$ cat src/rtl/lap_split_ctrl_if.sv
// Stopwatch-to-display bus for the lap/split sequencer.
// master = stopwatch/run-control side, slave = lap_split_ctrl.
interface lap_split_ctrl_if #(
  parameter int unsigned TIME_W = 16,
  parameter int unsigned PTR_W  = 2
);
  logic              running;
  logic              lap_btn;
  logic              recall_btn;
  logic              clear_pulse;
  logic [TIME_W-1:0] time_in;
  logic [TIME_W-1:0] disp_time;
  logic              disp_sel;
  logic [PTR_W-1:0]  lap_idx;
  logic [PTR_W:0]    lap_count;
  logic              full;

  modport master (
    output running, lap_btn, recall_btn, clear_pulse, time_in,
    input  disp_time, disp_sel, lap_idx, lap_count, full
  );

  modport slave (
    input  running, lap_btn, recall_btn, clear_pulse, time_in,
    output disp_time, disp_sel, lap_idx, lap_count, full
  );
endinterface

$ cat src/rtl/lap_split_ctrl.sv
// Lap/split sequencer: captures lap snapshots, holds each split on the
// display, and steps through stored laps while the stopwatch is stopped.
module lap_split_ctrl #(
  parameter int unsigned TIME_W      = 16,
  parameter int unsigned DEPTH       = 4,
  parameter int unsigned PTR_W       = 2,
  parameter int unsigned HOLD_CYCLES = 50000000
) (
  input logic             clk,
  input logic             rst,
  lap_split_ctrl_if.slave bus
);

  localparam int unsigned CNT_W  = PTR_W + 1;
  localparam int unsigned HOLD_W = (HOLD_CYCLES > 1) ? $clog2(HOLD_CYCLES) : 1;

  typedef enum logic [1:0] {LIVE, SPLIT, RECALL} state_t;

  state_t              state_q, state_d;
  logic [TIME_W-1:0]   disp_q, disp_d;
  logic                sel_q;
  logic [PTR_W-1:0]    idx_q, idx_d;
  logic [CNT_W-1:0]    cnt_q, cnt_d;
  logic [PTR_W-1:0]    wr_ptr_q, wr_ptr_d;
  logic [HOLD_W-1:0]   hold_q, hold_d;
  logic                wr_en;
  logic [TIME_W-1:0]   lap_mem [DEPTH];

  logic is_full, lap_take, capture, recall_more;

  assign is_full     = (cnt_q == CNT_W'(DEPTH));
  assign lap_take    = bus.lap_btn & bus.running;
  assign capture     = !bus.clear_pulse && lap_take && (state_q != RECALL);
  assign recall_more = ((CNT_W'(idx_q) + CNT_W'(1)) < cnt_q);

  // State register
  always_ff @(posedge clk or negedge rst) begin
    if (!rst) state_q <= LIVE;
    else      state_q <= state_d;
  end

  // Next state: clear > running-based exit > lap > recall
  always_comb begin
    state_d = state_q;
    if (bus.clear_pulse) begin
      state_d = LIVE;
    end else begin
      case (state_q)
        LIVE: begin
          if (lap_take)
            state_d = SPLIT;
          else if (bus.recall_btn && !bus.running && (cnt_q != '0))
            state_d = RECALL;
        end
        SPLIT: begin
          if (!bus.running)        state_d = LIVE;
          else if (lap_take)       state_d = SPLIT;
          else if (hold_q == '0)   state_d = LIVE;
        end
        RECALL: begin
          if (bus.running)                         state_d = LIVE;
          else if (bus.recall_btn && !recall_more) state_d = LIVE;
        end
        default: state_d = LIVE;
      endcase
    end
  end

  // Datapath next values; the display source follows the next state so
  // the shown word lines up with disp_sel.
  always_comb begin
    idx_d    = idx_q;
    cnt_d    = cnt_q;
    wr_ptr_d = wr_ptr_q;
    hold_d   = hold_q;
    wr_en    = 1'b0;
    if (bus.clear_pulse) begin
      idx_d    = '0;
      cnt_d    = '0;
      wr_ptr_d = '0;
      hold_d   = '0;
    end else begin
      if (capture) begin
        hold_d = HOLD_W'(HOLD_CYCLES - 1);
        if (!is_full) begin
          wr_en    = 1'b1;
          wr_ptr_d = wr_ptr_q + PTR_W'(1);
          cnt_d    = cnt_q + CNT_W'(1);
        end
      end else if (state_d == SPLIT) begin
        hold_d = hold_q - HOLD_W'(1);
      end else begin
        hold_d = '0;
      end
      if (state_d != RECALL)
        idx_d = '0;
      else if (state_q == RECALL && bus.recall_btn)
        idx_d = idx_q + PTR_W'(1);
    end

    case (state_d)
      SPLIT:   disp_d = capture ? bus.time_in : disp_q;
      RECALL:  disp_d = lap_mem[idx_d];
      default: disp_d = bus.time_in;
    endcase
  end

  // Datapath registers
  always_ff @(posedge clk or negedge rst) begin
    if (!rst) begin
      disp_q   <= '0;
      sel_q    <= 1'b0;
      idx_q    <= '0;
      cnt_q    <= '0;
      wr_ptr_q <= '0;
      hold_q   <= '0;
    end else begin
      disp_q   <= disp_d;
      sel_q    <= (state_d != LIVE);
      idx_q    <= idx_d;
      cnt_q    <= cnt_d;
      wr_ptr_q <= wr_ptr_d;
      hold_q   <= hold_d;
    end
  end

  // Lap storage; contents are don't-care after reset
  always_ff @(posedge clk) begin
    if (wr_en) lap_mem[wr_ptr_q] <= bus.time_in;
  end

  assign bus.disp_time = disp_q;
  assign bus.disp_sel  = sel_q;
  assign bus.lap_idx   = idx_q;
  assign bus.lap_count = cnt_q;
  assign bus.full      = is_full;

endmodule

$ cat src/flat_wrapper.sv
// flat-port wrapper written by rule: the top's interface ports become plain ports
module lap_split_ctrl_flat 
#(
  parameter int unsigned TIME_W      = 16,
  parameter int unsigned DEPTH       = 4,
  parameter int unsigned PTR_W       = 2,
  parameter int unsigned HOLD_CYCLES = 50000000
)
  (clk, rst, bus_running, bus_lap_btn, bus_recall_btn, bus_clear_pulse, bus_time_in, bus_disp_time, bus_disp_sel, bus_lap_idx, bus_lap_count, bus_full);
  lap_split_ctrl_if #(.TIME_W(TIME_W), .PTR_W(PTR_W)) bus_i ();
  input logic clk;
  input logic rst;
  input wire logic [$bits(bus_i.running)-1:0] bus_running;
  input wire logic [$bits(bus_i.lap_btn)-1:0] bus_lap_btn;
  input wire logic [$bits(bus_i.recall_btn)-1:0] bus_recall_btn;
  input wire logic [$bits(bus_i.clear_pulse)-1:0] bus_clear_pulse;
  input wire logic [$bits(bus_i.time_in)-1:0] bus_time_in;
  output wire logic [$bits(bus_i.disp_time)-1:0] bus_disp_time;
  output wire logic [$bits(bus_i.disp_sel)-1:0] bus_disp_sel;
  output wire logic [$bits(bus_i.lap_idx)-1:0] bus_lap_idx;
  output wire logic [$bits(bus_i.lap_count)-1:0] bus_lap_count;
  output wire logic [$bits(bus_i.full)-1:0] bus_full;
  assign bus_i.running = bus_running;
  assign bus_i.lap_btn = bus_lap_btn;
  assign bus_i.recall_btn = bus_recall_btn;
  assign bus_i.clear_pulse = bus_clear_pulse;
  assign bus_i.time_in = bus_time_in;
  assign bus_disp_time = bus_i.disp_time;
  assign bus_disp_sel = bus_i.disp_sel;
  assign bus_lap_idx = bus_i.lap_idx;
  assign bus_lap_count = bus_i.lap_count;
  assign bus_full = bus_i.full;
  lap_split_ctrl #(.TIME_W(TIME_W), .DEPTH(DEPTH), .PTR_W(PTR_W), .HOLD_CYCLES(HOLD_CYCLES)) u_core (.clk(clk), .rst(rst), .bus(bus_i));
endmodule
$ cat config.mk
export PLATFORM = asap7
export DESIGN_NAME = lap_split_ctrl_flat
export DESIGN_NICKNAME = d
export VERILOG_FILES = /design/src/rtl/lap_split_ctrl_if.sv /design/src/rtl/lap_split_ctrl.sv /design/src/flat_wrapper.sv
export SDC_FILE = /design/constraint.sdc
export NUM_CORES = 1
export LEC_CHECK = 0
export BUFFER_PORTS_ARGS = -buffer_cell BUFx2_ASAP7_75t_R
export CAP_MARGIN = 10
export CORE_MARGIN = 1
export CORE_UTILIZATION = 30
export CORNER = BC
export DETAILED_ROUTE_END_ITERATION = 12
export HOLD_SLACK_MARGIN = 3.0
export SYNTH_ARGS = -nofsm -noshare
export SYNTH_HDL_FRONTEND = slang
export SYNTH_SLANG_ARGS = --single-unit
$ cat constraint.sdc
# times in ps, capacitances in fF
create_clock -name clk -period 275 [get_ports clk]
set_input_delay 13.75 -clock clk [delete_from_list [all_inputs] [get_ports clk]]
set_output_delay 13.75 -clock clk [all_outputs]
set_load 0.5 [all_outputs]
==> results of run 1 <==
[area by class of cell]
type / count / share of cell area, %
Multi-Input combinational cell: 384 / 40.60
Sequential cell: 116 / 35.12
Clock buffer: 21 / 3.803
Tie cell: 52 / 2.081
Clock inverter: 11 / 1.187
Inverter: 95 / 3.843
Timing Repair Buffer: 139 / 9.953
Tap cell: 128 / 3.416
[cell families after synthesis]
group	synth area share, %
compound gates	24.64
buf+inv	9.021
other cells	0.04807
flops	42.17
simple gates	20.04
xor+xnor	4.070
[how the worst max path moves through the flow]
stage / end / cells past startpoint / startpoint
6_report: u_core.bus.disp_time[5] / 7 / u_core.hold_q[1]
5_1_grt: u_core.bus.disp_time[14] / 7 / u_core.hold_q[1]
4_1_cts: u_core.bus.disp_time[14] / 7 / u_core.hold_q[1]
3_5_place_dp: u_core.bus.disp_time[7] / 7 / u_core.hold_q[1]
3_3_place_gp: u_core.bus.disp_time[8] / 7 / u_core.hold_q[1]
2_1_floorplan: u_core.bus.disp_time[1] / 7 / u_core.hold_q[0]
[worst reg2reg max path, stage by stage (launching register included)]
cell and delay (ps):
DFFASRHQNx1 51, AND4x2 35, AND4x2 35, AND5x2 33, AO21x2 24, BUFx6f 20, OA21x2 25, AO22x2 15
[what timing repair did]
item,CTS,global route
hold buffers,76,0
hold endpoints to repair,141,0
gates resized for setup,0,0
setup endpoints to repair,0,0
[flip-flops by register name, indices dropped and copies added, names as in the netlist]
| name | flops |
|---|---|
| u_core.hold_q | 26 |
| u_core.state_q | 2 |
| u_core.bus.disp_time | 16 |
| u_core.bus.lap_idx | 2 |
| u_core.wr_ptr_q | 2 |
| u_core.bus.disp_sel | 1 |
| u_core.lap_mem | 64 |
| u_core.bus.lap_count | 3 |
[power groups by stage]
| stage | clock network (mW) | registers [mW] | logic (mW) |
|---|---|---|---|
| floorplan | 0 | 0.730 | 0.302 |
| global route | 0.794 | 0.723 | 0.400 |
| CTS | 0.772 | 0.719 | 0.382 |
| global placement | 0 | 0.734 | 0.346 |
| detailed placement | 0 | 0.734 | 0.346 |
| finish | 0.765 | 0.719 | 0.381 |
[cell usage after synthesis (all sizes together), types with 18 or more instances]
library cell / number / area, sq um
AND3: 18 / 1.575
NAND2: 70 / 6.124
AND4: 40 / 4.126
INV: 95 / 4.199
AO31: 33 / 7.698
OA21: 86 / 8.777
OR4: 34 / 3.470
DFFHQN: 64 / 18.66
BUF: 48 / 4.010
XNOR2: 19 / 3.062
DFFASRHQN: 52 / 19.71
AO21: 21 / 1.983
[through the flow]
stage	worst slack, ps	hold WS [ps]	utilization (%)
after floorplan	36.90	-3.154	-
after global placement	30.86	37.03	32.71
after detailed placement	29.49	36.89	32.71
after CTS	26.36	4.158	36.37
after global routing	20.43	5.344	36.37
final	23.27	7.187	36.37
[routing by layer]
layer | wire (um) | vias to the layer above | global-route usage [%] | share of wire, %
M5 | 36 | 0 | 1.455 | 2.0
M4 | 126 | 42 | 1.598 | 7.0
M2 | 787 | 3487 | 14.31 | 44
M6 | 0 | 0 | 0 | 0
M7 | 0 | - | 0 | 0
M3 | 846 | 269 | 11.20 | 47
M1 | - | 2475 | - | -
==> flow_metrics.py, run 1 <==
metrics = {
    "outcome": {
        "outcome": "finished, final reports clean",
    },
    "power_and_ir_drop": {
        "power_frac_comb_pct": 20.4,
        "p_per_area_nw_per_um2": 17070,
        "clkPwrFrac_pct": 41.0,
        "power.internal_mw": 1.337,
        "p_seq_share_pct": 38.5,
        "total_power_mw": 1.865,
        "p_switching_mw": 0.5280,
        "sw_frac_of_total_pct": 28.31,
        "power.leakage_nw": 63.30,
        "ir_drop_uv": 4143,
    },
    "worst_setup_path": {
        "critPathBufInv": 1,
        "regToRegSetupSlack_ps": 23,
        "timing.rr.end": "u_core.bus.disp_time[5]",
        "cpPeakStageDelay_ps": 51,
        "cp-end-kind": "register",
        "start_kind": "register",
        "crit_top_cell": "AND4x2",
        "arrival_ps": 298,
        "crit_chain": "AND4x2, AND4x2, AND5x2, AO21x2, BUFx6f, OA21x2, AO22x2",
        "timing.rr.start": "u_core.hold_q[1]",
        "critPathMaxFanout": 18,
        "path_delay_family": "simple AND/OR/NAND/NOR gates",
        "worst-setup-path-type": "reg2reg",
        "required_ps": 322,
        "reg2reg_depth": 7,
        "crit_path_top_delay_cell": "DFFASRHQNx1",
    },
    "placement": {
        "gp_congestion": 0.5312,
        "post-dp-hpwl_um": 1237,
        "dp_cells": 838,
        "dpl-instance-area_sq_um": 98.28,
        "placement.io_buffers": 44,
    },
    "sta": {
        "slew_headroom_pct": 59.09,
        "timing.fmax_mhz": 3973,
        "setup_viol": 0,
        "skew_ps": 4.945,
        "worst_pin_slew_ps": 130.9,
        "rsz0062_at_grt": "false",
        "hold_viol_final": 0,
        "period_needed_ps": 251.7,
        "tns_ps": 0,
        "post-route-period-util_pct": 91.54,
        "drv_slew": 0,
    },
    "run": {
        "max_cap_viol_count": 0,
    },
    "global_route": {
        "grt_pass1_vias": 5676,
        "grt_usage_pct": 5.856,
        "grt_pass1_wl_um": 2839,
        "grt_overflow": 0,
        "grt_start_max_net_pins": 39,
    },
    "layout": {
        "multi_input_area_sq_um": 44.37,
        "finalNetCount": 827,
        "drive_gt1_share_pct": 43.89,
        "final_cells": 946,
        "layout_commonest_cell": "BUFx2",
        "final_cell_area_sq_um": 109.3,
        "areaGrowthSynthToFinish_pct": 20.09,
        "diodes": 0,
        "seq_area_sq_um": 38.37,
        "layout_common_cells": "BUFx2, INVx1, OA21x2",
        "n_fill_cell": 1407,
    },
    "yosys": {
        "ys.flop_type": "DFFHQNx1",
        "synth_seq_area_share_pct": 42.17,
        "netlist_instances": 644,
        "ys_seq_elements": 116,
        "ys_types": 35,
        "synth.cell_area_sq_um": 90.99,
        "async_flop_share_pct": 44.83,
        "yosys_warnings": 1,
        "postSynthAreaPerCell_sq_um": 0.1413,
    },
    "worst_hold_path": {
        "hold_start": "bus_time_in[13]",
        "holdPathEnd": "u_core.lap_mem[1][13]",
        "hold_path_class": "in2reg",
        "hold_depth": 5,
    },
    "floorplan": {
        "rows": 64,
        "dieWidth_um": 19.42,
        "initial_core_util_pct": 30.28,
        "core_area_sq_um": 300.5,
        "die_h_um": 19.42,
        "dieArea_sq_um": 376.9,
        "ios": 45,
    },
    "clock_network": {
        "cts_root_buffer": "BUFx4",
        "postCtsSetupBuffers": 0,
        "clkSinkCount": 116,
        "htreeDepth": 4,
        "tritoncts": "done",
        "cts_buffers": 17,
        "cts_buffer_depth": 2,
        "clk_pin_slew_ps": 12,
        "clk_latency_ps": 63,
    },
    "route": {
        "ant_nets": 0,
        "routedWlPerCell_um": 1.899,
        "firstDrtPassIters": 3,
        "via_per_inst": 6.631,
        "wl_um": 1796,
        "drtIter0Drc": 116,
        "dr_total_vias": 6273,
        "drc_errors": 0,
    },
}
Power figures use the tool's default switching activity.
==> run 2, diff against run 1 <==
Settings changed: RECOVER_POWER from default to 50.
==> run 2 against run 1 <==
Compared with the run above: combinational power about the same; maximum frequency fell by 2.5%; critical path depth stayed put; critical path type unchanged; critical endpoint unchanged; largest cell class unchanged; highest routed layer unchanged.
==> flow_metrics.py, run 2 (synthesized netlist as in run 1, its figures left out) <==
metrics = {
    "sta": {
        "setup_viol": 0,
        "worst_hold_slack_ps": 6.844,
        "post-route-period-util_pct": 93.84,
        "tns_ps": 0,
        "drv_slew": 0,
        "period_needed_ps": 258.1,
        "timing.fmax_mhz": 3875,
        "setup_ws_ps": 16.94,
        "worst_pin_slew_ps": 129.8,
        "rsz0062_at_grt": "false",
        "hold_viol_final": 0,
        "skew_ps": 5.237,
        "slew_headroom_pct": 59.43,
    },
    "floorplan": {
        "rows": 64,
        "ios": 45,
        "core_area_sq_um": 300.5,
        "dieWidth_um": 19.42,
        "initial_core_util_pct": 30.28,
        "dieArea_sq_um": 376.9,
        "die_h_um": 19.42,
    },
    "power_and_ir_drop": {
        "power.leakage_nw": 62.88,
        "p_per_area_nw_per_um2": 17090,
        "ir_drop_uv": 4170,
    },
    "clock_network": {
        "cts_root_buffer": "BUFx4",
        "clk_latency_ps": 63,
        "cts_hold_buf": 76,
        "post_cts_resized": 0,
        "htreeDepth": 4,
        "cts_buffers": 17,
        "clkSinkCount": 116,
        "postCtsSetupBuffers": 0,
        "tritoncts": "done",
        "clk_pin_slew_ps": 12,
        "cts_buffer_depth": 2,
    },
    "layout": {
        "largest_reg_flops": 64,
        "layout_commonest_cell": "BUFx2",
        "diodes": 0,
        "n_fill_cell": 1412,
        "final_cells": 946,
        "layout_common_cells": "BUFx2, INVx1, OA21x2",
        "top_register": "u_core.lap_mem",
        "drive_gt1_share_pct": 43.40,
        "finalNetCount": 827,
        "final_util_pct": 36.30,
        "areaGrowthSynthToFinish_pct": 19.85,
    },
    "worst_setup_path": {
        "crit_path_top_delay_cell": "DFFASRHQNx1",
        "start_kind": "register",
        "required_ps": 322,
        "worst-setup-path-type": "reg2reg",
        "reg2reg_depth": 7,
        "cp-end-kind": "register",
        "timing.rr.end": "u_core.bus.disp_time[5]",
        "cpPeakStageDelay_ps": 51,
        "timing.rr.start": "u_core.hold_q[1]",
        "regToRegSetupSlack_ps": 17,
        "arrival_ps": 305,
        "critPathMaxFanout": 18,
        "crit_chain": "AND4x1, AND4x1, AND5x2, AO21x2, BUFx6f, OA21x2, AO22x2",
        "startpoint": "u_core.hold_q[1]",
        "crit_top_cell": "AND4x1",
        "crit_path_end": "u_core.bus.disp_time[5]",
    },
    "route": {
        "drtIter0Drc": 113,
        "dr_total_vias": 6212,
        "firstDrtPassIters": 4,
        "ant_nets": 0,
        "wl_m4_um": 122,
        "wl_m2_um": 790,
        "dr_wl_m3_um": 844,
        "routedWlPerCell_um": 1.895,
        "wl_um": 1793,
        "drc_errors": 0,
        "via_per_inst": 6.567,
    },
    "run": {
        "max_cap_viol_count": 0,
    },
    "global_route": {
        "grt_pass1_wl_um": 2839,
        "grt_usage_pct": 5.856,
        "grt_start_max_net_pins": 39,
        "grt_overflow": 0,
        "grt_pass1_vias": 5676,
    },
    "placement": {
        "gp_congestion": 0.5312,
        "post-dp-hpwl_um": 1237,
        "dp_cells": 838,
        "placement.io_buffers": 44,
        "pre_cts_ws_ps": 29.49,
    },
    "outcome": {
        "outcome": "finished, final reports clean",
    },
    "worst_hold_path": {
        "hold_path_class": "in2reg",
    },
}
==> run 2: area by class of cell <==
type / instances / area (sq um) / area share (%)
clock buffers: 21 / 4.155 / 3.810
well taps: 128 / 3.732 / 3.422
tie cells: 52 / 2.274 / 2.086
inverters: 95 / 4.170 / 3.824
clock inverters: 11 / 1.298 / 1.190
multi-input cells: 384 / 44.28 / 40.60
flip-flops and latches: 116 / 38.37 / 35.19
repair buffers: 139 / 10.77 / 9.880
==> run 2: worst min path at each step <==
stage                                  endpoint  slack, ps  cells after the start            start
after detailed placement   u_core.lap_mem[3][0]         37                      2   bus_time_in[0]
after CTS                 u_core.lap_mem[1][13]          4                      5  bus_time_in[13]
after floorplan             u_core.bus.disp_sel         -3                      0              rst
after global placement     u_core.lap_mem[3][0]         37                      2   bus_time_in[0]
final                     u_core.lap_mem[1][13]          7                      5  bus_time_in[13]
after global routing       u_core.lap_mem[1][1]          5                      5   bus_time_in[1]
==> run 2: layer usage <==
| metal | vias up | track usage [%] | share of wire (%) |
|---|---|---|---|
| M1 | 2475 | - | - |
| M2 | 3438 | 14.31 | 44 |
| M3 | 255 | 11.20 | 47 |
| M4 | 44 | 1.598 | 6.8 |
| M5 | 0 | 1.455 | 2.0 |
| M6 | 0 | 0 | 0 |
| M7 | - | 0 | 0 |
==> run 2: per-stage QoR <==
| stage | power, mW | instance area (sq um) |
|---|---|---|
| 5_1_grt | 1.916 | 109.1 |
| 6_report | 1.864 | 109.1 |
| 4_1_cts | 1.873 | 109.3 |
| 2_1_floorplan | 1.032 | 93.22 |
| 3_5_place_dp | 1.081 | 98.28 |
| 3_3_place_gp | 1.080 | 98.28 |
==> run 2: critical path, delay by kind of cell (launching register included) <==
family	cells	cell delay, ps
AOI/OAI and AO/OA	3	58
DFF	1	51
buffers and inverters	1	19
and+or+nand+nor	3	109
==> run 2: power by group <==
part | internal, mW | switching [mW]
clock | 0.447 | 0.318
combinational | 0.225 | 0.155
sequential | 0.665 | 0.0540
total | 1.34 | 0.528
